===== config.mk =====
export PLATFORM = asap7
export DESIGN_NAME = fsm_table_ctrl
export DESIGN_NICKNAME = d
export VERILOG_FILES = /design/src/rtl/fsm_ctrl_pkg.sv /design/src/rtl/fsm_table_ram.sv /design/src/rtl/fsm_table_ctrl.sv
export SDC_FILE = /design/constraint.sdc
export NUM_CORES = 1
export LEC_CHECK = 0
export BUFFER_PORTS_ARGS = -buffer_cell BUFx3_ASAP7_75t_R
export CAP_MARGIN = 25
export CORE_MARGIN = 1.2
export CORE_UTILIZATION = 45
export CORNER = WC
export DETAILED_ROUTE_END_ITERATION = 12
export PLACE_DENSITY = 0.71
export RECOVER_POWER = 25
export SLEW_MARGIN = 20
export SYNTH_ARGS = -nofsm -noshare
export SYNTH_HDL_FRONTEND = slang
export SYNTH_SLANG_ARGS = --single-unit

===== constraint.sdc =====
# times in ps, capacitances in fF
create_clock -name clk -period 696 [get_ports clk]
set_input_delay 104.4 -clock clk [delete_from_list [all_inputs] [get_ports clk]]
set_output_delay 104.4 -clock clk [all_outputs]
set_load 5 [all_outputs]

===== src/rtl/fsm_ctrl_pkg.sv =====
`default_nettype none
// ============================================================================
// fsm_ctrl_pkg : shared types and constants for the table-driven controller
// Revision     : 1.0
// ============================================================================
package fsm_ctrl_pkg;

  localparam int STATE_W   = 3;
  localparam int OUT_W     = 3;
  localparam int ENTRY_W   = STATE_W + OUT_W;
  localparam int TBL_DEPTH = 16;
  localparam int TBL_AW    = 4;

  // Entry layout: {next_state, out}
  localparam int NS_HI  = 5;
  localparam int NS_LO  = 3;
  localparam int OUT_HI = 2;
  localparam int OUT_LO = 0;

  typedef enum logic [1:0] {
    CTRL_IDLE  = 2'd0,
    CTRL_LOAD  = 2'd1,
    CTRL_RUN   = 2'd2,
    CTRL_FAULT = 2'd3
  } ctrl_e;

  function automatic logic [STATE_W-1:0] entry_next(input logic [ENTRY_W-1:0] e);
    return e[NS_HI:NS_LO];
  endfunction

  function automatic logic [OUT_W-1:0] entry_out(input logic [ENTRY_W-1:0] e);
    return e[OUT_HI:OUT_LO];
  endfunction

endpackage
`default_nettype wire


===== src/rtl/fsm_table_ram.sv =====
`default_nettype none
// ============================================================================
// fsm_table_ram : 16x6 transition table, sync write, async read, no reset
// Revision      : 1.0
// ============================================================================
module fsm_table_ram
  import fsm_ctrl_pkg::*;
(
  input  logic               clk,
  input  logic               we,
  input  logic [TBL_AW-1:0]  waddr,
  input  logic [ENTRY_W-1:0] wdata,
  input  logic [TBL_AW-1:0]  raddr,
  output logic [ENTRY_W-1:0] rdata
);

  logic [ENTRY_W-1:0] r_mem [TBL_DEPTH];

  always_ff @(posedge clk) begin
    if (we) begin
      r_mem[waddr] <= wdata;
    end
  end

  assign rdata = r_mem[raddr];

endmodule
`default_nettype wire


===== src/rtl/fsm_table_ctrl.sv =====
`default_nettype none
// ============================================================================
// fsm_table_ctrl : programmable table-driven sequence machine with load port,
//                  run/stop/step control and sticky illegal-transition trap
// Revision       : 1.0
// ============================================================================
module fsm_table_ctrl
  import fsm_ctrl_pkg::*;
#(
  parameter logic [STATE_W-1:0] INIT_STATE = 3'd2,
  parameter logic [7:0]         LEGAL_MASK = 8'b0011_1110
) (
  input  logic               clk,
  input  logic               reset,
  input  logic               load_start,
  input  logic               cfg_valid,
  output logic               cfg_ready,
  input  logic [ENTRY_W-1:0] cfg_data,
  input  logic               run_start,
  input  logic               run_stop,
  input  logic               step,
  input  logic               a,
  output logic [STATE_W-1:0] state_q,
  output logic [OUT_W-1:0]   saida,
  output logic               loaded,
  output logic               fault
);

  ctrl_e               r_ctrl, w_ctrl_d;
  logic [TBL_AW-1:0]   r_wr_ptr, w_wr_ptr_d;
  logic [STATE_W-1:0]  r_state, w_state_d;
  logic [OUT_W-1:0]    r_saida, w_saida_d;
  logic                r_loaded, w_loaded_d;
  logic                r_fault, w_fault_d;
  logic                w_we;
  logic                w_accept;
  logic                w_legal;
  logic [TBL_AW-1:0]   w_raddr;
  logic [ENTRY_W-1:0]  w_entry;
  logic [STATE_W-1:0]  w_ns;

  assign w_raddr  = {a, r_state};
  assign w_ns     = entry_next(w_entry);
  assign w_legal  = LEGAL_MASK[w_ns];
  assign w_accept = cfg_valid & cfg_ready;

  fsm_table_ram u_table (
    .clk   (clk),
    .we    (w_we),
    .waddr (r_wr_ptr),
    .wdata (cfg_data),
    .raddr (w_raddr),
    .rdata (w_entry)
  );

  always_ff @(posedge clk) begin
    if (reset) begin
      r_ctrl <= CTRL_IDLE;
    end else begin
      r_ctrl <= w_ctrl_d;
    end
  end

  always_ff @(posedge clk) begin
    if (reset) begin
      r_wr_ptr <= '0;
      r_state  <= INIT_STATE;
      r_saida  <= '0;
      r_loaded <= 1'b0;
      r_fault  <= 1'b0;
    end else begin
      r_wr_ptr <= w_wr_ptr_d;
      r_state  <= w_state_d;
      r_saida  <= w_saida_d;
      r_loaded <= w_loaded_d;
      r_fault  <= w_fault_d;
    end
  end

  always_comb begin
    w_ctrl_d   = r_ctrl;
    w_wr_ptr_d = r_wr_ptr;
    w_state_d  = r_state;
    w_saida_d  = r_saida;
    w_loaded_d = r_loaded;
    w_fault_d  = r_fault;
    w_we       = 1'b0;
    case (r_ctrl)
      CTRL_IDLE: begin
        if (load_start) begin
          w_ctrl_d   = CTRL_LOAD;
          w_wr_ptr_d = '0;
          w_loaded_d = 1'b0;
        end else if (run_start && r_loaded) begin
          w_ctrl_d  = CTRL_RUN;
          w_state_d = INIT_STATE;
          w_saida_d = '0;
        end
      end
      CTRL_LOAD: begin
        // An abort drops the same-cycle beat so a partial table is never flagged loaded.
        if (run_stop) begin
          w_ctrl_d   = CTRL_IDLE;
          w_loaded_d = 1'b0;
        end else if (w_accept) begin
          w_we       = 1'b1;
          w_wr_ptr_d = r_wr_ptr + 1'b1;
          if (r_wr_ptr == TBL_AW'(TBL_DEPTH - 1)) begin
            w_ctrl_d   = CTRL_IDLE;
            w_loaded_d = 1'b1;
          end
        end
      end
      CTRL_RUN: begin
        if (run_stop) begin
          w_ctrl_d = CTRL_IDLE;
        end else if (step) begin
          if (w_legal) begin
            w_state_d = w_ns;
            w_saida_d = entry_out(w_entry);
          end else begin
            w_ctrl_d  = CTRL_FAULT;
            w_fault_d = 1'b1;
          end
        end
      end
      CTRL_FAULT: begin
        if (load_start) begin
          w_ctrl_d   = CTRL_LOAD;
          w_fault_d  = 1'b0;
          w_wr_ptr_d = '0;
          w_loaded_d = 1'b0;
        end
      end
      default: begin
        w_ctrl_d = CTRL_IDLE;
      end
    endcase
  end

  assign cfg_ready = (r_ctrl == CTRL_LOAD);
  assign state_q   = r_state;
  assign saida     = r_saida;
  assign loaded    = r_loaded;
  assign fault     = r_fault;

endmodule
`default_nettype wire


; ---- After elaboration in Yosys (flattened, before gate mapping)
; Memory sizes are Yosys's and may differ from the RTL's.
; Cells that the tools add are included.
[word_totals]
register_bits = 14
rom_bits = 8
out_inout_bits = 9
ram_bits = 96
memories = 2
[mem_list]
columns = memory, words, word_bits, read_ports, rd_clocked_by_memory_dff, wr, line_no
row1 = u_table.r_mem, 16, 6, 1, 0, 1, fsm_table_ram.sv:17  ; logic [ENTRY_W-1:0] r_mem [TBL_DEPTH];
row2 = (no name shown), 8, 1, 1, 0, 0, fsm_table_ctrl.sv:44  ; assign w_legal = LEGAL_MASK[w_ns];
[classes]
n_bitwise = 1
mux = 41
eq_ne = 19
reduce_logical = 11
n_addsub = 1
n_lt_le_gt_ge = 1
[op_table]
columns = operator, n
row1 = $mux W3, 10
row2 = $mux W2, 9
row3 = $ne A2 B2 Y1 const B, 8
row4 = $mux W1, 13
row5 = $mux W4, 3
row6 = $pmux W3 S2, 2
row7 = $reduce_and A6 Y1, 2
row8 = $ne A3 B3 Y1 const B, 3
row9 = $pmux W2 S4, 1
row10 = $pmux W4 S2, 1
row11 = $reduce_and A4 Y1, 2
row12 = $ne A3 B1 Y1 const B, 2
row13 = $reduce_bool A2 Y1, 3
row14 = $reduce_and A5 Y1, 1
row15 = $add A4 B1 Y4 const B, 1
row16 = $eq A2 B2 Y1 const B, 2
row17 = $eq A4 B4 Y1 const B, 1
row18 = $lt A3 B4 Y1 const B, 1
row19 = $ne A2 B1 Y1 const B, 2
row20 = $pmux W1 S2, 2
row21 = $eq A2 B1 Y1 const B, 1
row22 = $logic_not A2 Y1, 1
row23 = $reduce_or A2 Y1, 1
row24 = $and A1 B1 Y1, 1
row25 = $logic_and A1 B1 Y1, 1

; ---- Longest topological paths before layout
; Gate-level depths: netlist (run 1).
[logic_depth]
ltp_word = 7
depth_mapped = 11

; ---- By module
; From an unflattened synthesis (run 1), not the netlist that was laid out.
[hier_totals]
hier_cells = 629
hier_area_um2 = 80.584
[by_module_without_submodules]
columns = module, cells_per_inst, n_inst, seq_area_each_um2, area_per_inst_um2
row1 = fsm_table_ram, 520, 1, 27.994, 68.366
row2 = fsm_table_ctrl, 109, 1, 4.082, 12.218

; ---- Worst setup path after synthesis (run 1)
; No wires, ideal clock.
[synth_path]
path_kind = register -> register
from = register r_state[1] (netlist: state_q[1])
to = register r_saida[0] (netlist: saida[0])
path_stages_with_launch = 11
slack_ps = 171.6
arrival_ps = 495.9
setup_ps = 28.5
path_cell_list = DFFHQNx1 -> INVx2 -> BUFx3 -> OA211x2 -> OA33x2 -> AND2x4 -> AND2x4 -> OA211x2 -> BUFx6f -> NOR2x1 -> OA21x2
[synth_via]
elab_chain_len = 5
elab_cells_between_ends = 9
[synth_rtl]
columns = element, line_no
row1 = "start, declared", fsm_table_ctrl.sv:31  ; logic [STATE_W-1:0] r_state, w_state_d;
row2 = "start signal, assigned", fsm_table_ctrl.sv:73  ; r_state <= w_state_d;
row3 = $mem_v2 Z16 W6 *, --
row4 = $mem_v2 Z8 W1 or $mux W3 (tied branches), --
row5 = $mux W1 (not written as such) or $mux W3 (tied branches), "fsm_table_ctrl.sv:44, fsm_table_ctrl.sv:117"
row6 = $ne A2 B2 Y1 (no line) or $mux W3 (tied branches), --
row7 = $reduce_and A6 Y1 (no line) or $pmux W3 S2 (tied branches), --
row8 = "end signal, assigned", fsm_table_ctrl.sv:74  ; r_saida <= w_saida_d;
row9 = "end, declared", fsm_table_ctrl.sv:32  ; logic [OUT_W-1:0] r_saida, w_saida_d;
; Every way passes the cells marked *; elsewhere a longest branch is shown, timed or not. The select of a mux whose other input is x is not followed.
; A chain may end at the register's enable or synchronous reset.

; ---- Worst setup path after layout (run 1)
[layout_path]
from = register r_state[0] (netlist: state_q[0])
to = register r_state[1] (netlist: state_q[1])
[layout_via]
elab_chain_len = 5
elab_cells_between_ends = 9
[layout_rtl]
columns = element, line_no
row1 = $mem_v2 Z16 W6 *, --
row2 = $mem_v2 Z8 W1 or $mux W3 (tied branches), --
row3 = $mux W1 (not written as such) or $mux W3 (tied branches), "fsm_table_ctrl.sv:44, fsm_table_ctrl.sv:117"
row4 = $ne A2 B2 Y1 (no line) or $mux W3 (tied branches), --
row5 = $reduce_and A6 Y1 (no line) or $pmux W3 S2 (tied branches), --
; Marks and branches as above.

==> reports/qor.yml, run 1 <==
cts.sinks: 110
cp.required_ps: 781
intPower_mw: 0.2531
core_area_um2: 169.4
cts_buffers: 9
cts_buffer_depth: 2
overflow: 0
synth_most_common_cell: "DFFHQNx1"
row_count: 48
yosys-top-cells-count: "DFFHQNx1, NOR2x1, AO21x1"
arrival_ps: 686
max_cap_violations: 0
start_kind: "flip-flop"
drt_iter0_drc: 186
synth_comb_area_leader: "simple AND/OR/NAND/NOR gates"
cp-end-kind: "flip-flop"
grt_pass1_wl_um: 2382
die_area_um2: 241.9
yosys-top-cells-area: "DFFHQNx1, NOR2x1, AO21x1"
p_per_area_nw_per_um2: 4170
critPathKind: "flip-flop to flip-flop"
grt_pass1_vias: 4673
p_leak_nw: 1040
port_buffers: 22
cts-resized-gates: 0
fin_tns_setup_ps: 0
path_cells: "BUFx6f > NAND2x1 > OA211x2 > OA33x2 > AND2x4 > AND2x4 > OA211x2 > NOR2x1 > OA21x2"
power.share.clock_pct: 31.8
synth-compound-area-share_pct: 23.48
synthesis.area_um2: 77.87
synth_simple_gate_area_share_pct: 26.21
path_max_fanout: 25
synth_nets: 652
clock_latency_ps: 99
avgSynthCellArea_um2: 0.1221
holdBufCountCts: 0
setup_violations: 0
p_seq_share_pct: 50.9
root_buffer: "BUFx4"
ys_warn_count: 1
syn2layout_area_growth_pct: 5.542
ir_drop_mv: 1.134
grt_max_degree: 29
comb_power_share_pct: 17.3
drive_above_1_share_pct: 21.79
slowest_stage: "DFFHQNx3"
hold_slack_ps: 29.28
rsz0062_at_grt: "no"
period_needed_ps: 601.8
holdCritPathClass: "primary input to flip-flop"
dpl.hpwl_um: 1042
swShare_pct: 25.84
synth_seq_area_share_pct: 41.19
htree_levels: 3
die_w_um: 15.55
slew_headroom_pct: 42.27
synth_xor_area_share_pct: 0.2060
clkTransAtPathRegs_ps: 47
ys_types: 28
vias: 5225
io_pins: 23
slew_viol_final: 0
synthAdderAreaFrac_pct: 0.1685
fmax_mhz: 1662
diodes: 0
synth_top_area_share_pct: 41.19
tightest_slew_ps: 184.7
nets: 647
synthFlopType: "DFFHQNx1"
grt_use_total_pct: 7.614
final_util_pct: 48.53
gp_congestion: 0.5902
die_h_um: 15.55
synth_top_area_cell: "DFFHQNx1"
finalCritPeriodShare_pct: 86.47
p_switching_mw: 0.08855
routed_wirelength_um: 1501
final_antenna_net_count: 0
route.detailed.drc: 0
async_reset_ff_share_pct: 0
hold_viol: 0
cp_slowest_stage_delay_ps: 151
cts_setup_buffers: 0
start_util_pct: 45.98
outcome: "completed"
ys_ff_latch: 110
dr.pass1.iters: 4
cts_tree: "done"
wire_per_inst_um: 2.045
viasPerCell: 7.119
skew_ps: 7.659
syn_inst: 638
## state kept, by name, indices dropped and copies added (netlist names)
| signal | cells |
|---|---|
| fault | 1 |
| loaded | 1 |
| r_ctrl | 2 |
| r_wr_ptr | 4 |
| saida | 3 |
| state_q | 3 |
| u_table.r_mem | 96 |
## layout make-up
| cell class | count | area [um2] |
|---|---|---|
| clock inverter | 1 | 0.07290 |
| clock buffer | 15 | 2.668 |
| tap | 96 | 2.799 |
| inverter | 71 | 3.135 |
| sequential | 110 | 32.11 |
| timing repair buffer | 28 | 2.420 |
| multi-input combinational | 413 | 38.99 |
| fill | 859 | 87.17 |
## power by group through the flow
| stage | logic [mW] | clock network (mW) | registers, mW |
|---|---|---|---|
| final | 0.0594 | 0.109 | 0.174 |
| after global placement | 0.0592 | 0 | 0.181 |
| after global routing | 0.0621 | 0.114 | 0.175 |
| after floorplan | 0.0537 | 0 | 0.178 |
| after CTS | 0.0601 | 0.110 | 0.174 |
| after detailed placement | 0.0598 | 0 | 0.181 |
## layer usage
layer	vias to the layer above	share of wire (%)	wire, um	track usage, %
M1	2100	-	-	-
M2	2843	44	660	19.35
M3	262	46	696	14.08
M4	20	8.0	120	1.724
M5	0	1.5	23	1.979
M6	0	0	0	0
M7	-	0	0	0
## layout by cell type, fill, tap and decap left out, types with 2 or more instances in the layout
cell      Yosys  routed
OA211x2      53      53
INVx2         2       2
OA33x2        6       6
AO221x1       3       3
OA21x2        8       8
NAND2x1      59      59
AND2x2       15      15
BUFx2        36       8
BUFx4f        0       2
AOI211x1      2       2
INVx1        69      69
AND2x4        3       3
BUFx4         0       9
BUFx3         4      18
AO21x2        2       2
AO21x1      102     102
OR3x1        19      19
DFFHQNx1    110     109
AND3x1       24      24
BUFx24        0       3
NOR2x1      107     107
AOI21x1       2       2
OR2x2         2       2
## path summary, 6_finish.rpt
check | from | endpoint | slack (ps) | cells past startpoint
hold reg to reg | u_table.r_mem[13][2]$_DFFE_PP_ | u_table.r_mem[13][2]$_DFFE_PP_ | 107 | 2
setup / recovery | state_q[0]$_SDFFE_PP0P_ | state_q[1]$_SDFFE_PP1P_ | 94 | 9
setup reg to reg | state_q[0]$_SDFFE_PP0P_ | state_q[1]$_SDFFE_PP1P_ | 94 | 9
hold / removal | reset | r_ctrl[0]$_SDFFE_PP0P_ | 29 | 2
## kinds of logic (layout without fill, tap and decap cells)
kind of cell / Yosys count / after routing
flops: 110 / 110
fa+ha+maj: 1 / 1
compound gates: 180 / 180
buf+inv: 115 / 115
simple gates: 231 / 231
xor+xnor: 1 / 1
## critical path, delay by kind of cell, from the launching register on
| family | cells | cell delay, ps |
|---|---|---|
| buf+inv | 1 | 66 |
| compound gates | 4 | 232 |
| flops | 1 | 151 |
| simple gates | 4 | 127 |
## through the flow
step	power [mW]	area, um2	setup slack, ps	cells
2_1_floorplan	0.2314	77.87	171.6	638
3_3_place_gp	0.2401	79.52	114.7	718
3_5_place_dp	0.2407	79.52	105.5	718
4_1_cts	0.3443	82.26	104.2	734
5_1_grt	0.3511	82.19	82.87	734
6_report	0.3427	82.19	94.18	734
No activity file was read; power rests on OpenSTA's default activity.
==> run 2, diff against run 1 <==
HOLD_SLACK_MARGIN = 2.0   (was default)
SLEW_MARGIN = 25   (was 20)
clock period = 738 ps   (was 696 ps; I/O delays follow)
==> reports/qor.yml, run 2 (synthesis gave the netlist of run 1 again) <==
grt.m3_usage_pct: 14.21
multi_input_area_um2: 38.99
finalCritPeriodShare_pct: 81.75
slew_viol_final: 0
start_kind: "flip-flop"
diodes: 0
busiest_layer: "M2"
critPathKind: "flip-flop to output pin"
dpl_worst_slack_ps: 151.4
holdCritPathClass: "primary input to flip-flop"
grt_max_degree: 33
gr-usage-m2_pct: 18.61
cts_setup_buffers: 0
intPower_mw: 0.2224
gp_congestion: 0.5716
outcome: "completed"
p_switching_mw: 0.08355
slew_headroom_pct: 29.93
fmax_mhz: 1658
path_max_fanout: 32
port_buffers: 22
r2r_start: "state_q[0]$_SDFFE_PP0P_"
fin_tns_setup_ps: 0
clock_latency_ps: 99
p_seq_share_pct: 53.9
drive_above_1_share_pct: 21.23
grt_use_total_pct: 7.525
power.share.clock_pct: 28.3
grt_pass1_wl_um: 2340
final_cell_mix: "DFFHQNx1, NOR2x1, AO21x1"
swShare_pct: 27.22
syn2layout_area_growth_pct: 4.549
skew_ps: 7.884
nets: 645
p_leak_nw: 1021
p_per_area_nw_per_um2: 3770
setup_violations: 0
core_area_um2: 169.4
viasPerCell: 7.168
drt_iter0_drc: 145
routed_wirelength_um: 1495
max_cap_violations: 0
die_h_um: 15.55
ir_drop_mv: 1.118
largest_reg_flops: 96
row_count: 48
rsz0062_at_grt: "no"
vias: 5247
tightest_slew_ps: 224.2
final_antenna_net_count: 0
htree_levels: 3
die_w_um: 15.55
hold_slack_ps: 37.03
cp_slowest_stage_delay_ps: 160
comb_power_share_pct: 17.8
die_area_um2: 241.9
holdBufCountCts: 0
period_needed_ps: 603.3
route.detailed.drc: 0
start_util_pct: 45.98
grt_pass1_vias: 4659
path_cells: "BUFx6f > BUFx2 > INVx1 > BUFx3"
regArea_um2: 32.11
overflow: 0
final_common_cell: "DFFHQNx1"
m4_usage_pct: 2.287
cp-startpoint: "state_q[0]$_SDFFE_PP0P_"
cts_buffer_depth: 2
io_pins: 23
reg2reg_slack_ps: 143
fillerInstances: 850
wire_per_inst_um: 2.042
layout_setup_ws_ps: 134.7
arrival_ps: 493
cts-resized-gates: 0
cp-end-kind: "output pin"
clkTransAtPathRegs_ps: 46
dr.pass1.iters: 4
hold_viol: 0
slowest_stage: "DFFHQNx3"
cts_tree: "done"
largestRegisters: "u_table.r_mem (96), r_wr_ptr (4)"
cts.sinks: 110
root_buffer: "BUFx4"
top_register: "u_table.r_mem"
dpl.hpwl_um: 1037
cp.required_ps: 627
min-delay-start: "reset"
cts_buffers: 9
==> run 2: cell types whose count changed in the layout (fill, tap and decap cells not counted) <==
cell and delta:
INVx1 +2, BUFx10 +1, INVx2 -2, BUFx24 -2, INVx6 +1, BUFx2 -1
BUFx5 -1
==> run 2: layer usage <==
metal,part of all wire [%],wire (um)
M7,0,0
M6,0,0
M5,1.3,19
M4,10,150
M3,46,682
M2,43,643
==> run 2: worst paths after layout <==
path                                         to  cells after the start
setup / recovery                     state_q[0]                      4
hold / removal           r_ctrl[0]$_SDFFE_PP0P_                      2
setup reg to reg          saida[1]$_SDFFE_PP0P_                      8
hold reg to reg   u_table.r_mem[3][2]$_DFFE_PP_                      2
==> run 2: layout make-up <==
cell class | count | share of cell area (%)
Clock buffer | 14 | 2.453
Tap cell | 96 | 3.438
Clock inverter | 2 | 0.2328
Timing Repair Buffer | 26 | 2.740
Inverter | 71 | 3.814
Multi-Input combinational cell | 413 | 47.89
Sequential cell | 110 | 39.43
==> run 2: per-stage QoR <==
stage / instance area (um2) / power, mW / util, % / std cells
after global routing: 81.41 / 0.3151 / 48.07 / 732
after CTS: 81.52 / 0.3085 / 48.13 / 732
after detailed placement: 79.33 / 0.2268 / 46.84 / 716
after floorplan: 77.87 / 0.2183 / - / 638
after global placement: 79.33 / 0.2261 / 46.84 / 716
final: 81.41 / 0.3070 / 48.07 / 732
==> run 2: power by group through the flow <==
stage	Clock, mW	Sequential, mW	Combinational, mW
after global routing	0.0918	0.166	0.0572
after detailed placement	0	0.172	0.0553
after global placement	0	0.171	0.0546
after floorplan	0	0.168	0.0507
after CTS	0.0876	0.165	0.0554
final	0.0869	0.165	0.0546
==> run 2: worst max-delay path, delay by kind of cell, from the launching register on <==
family,cells,cell delay [ps]
buffers and inverters,4,229
flip-flops,1,160
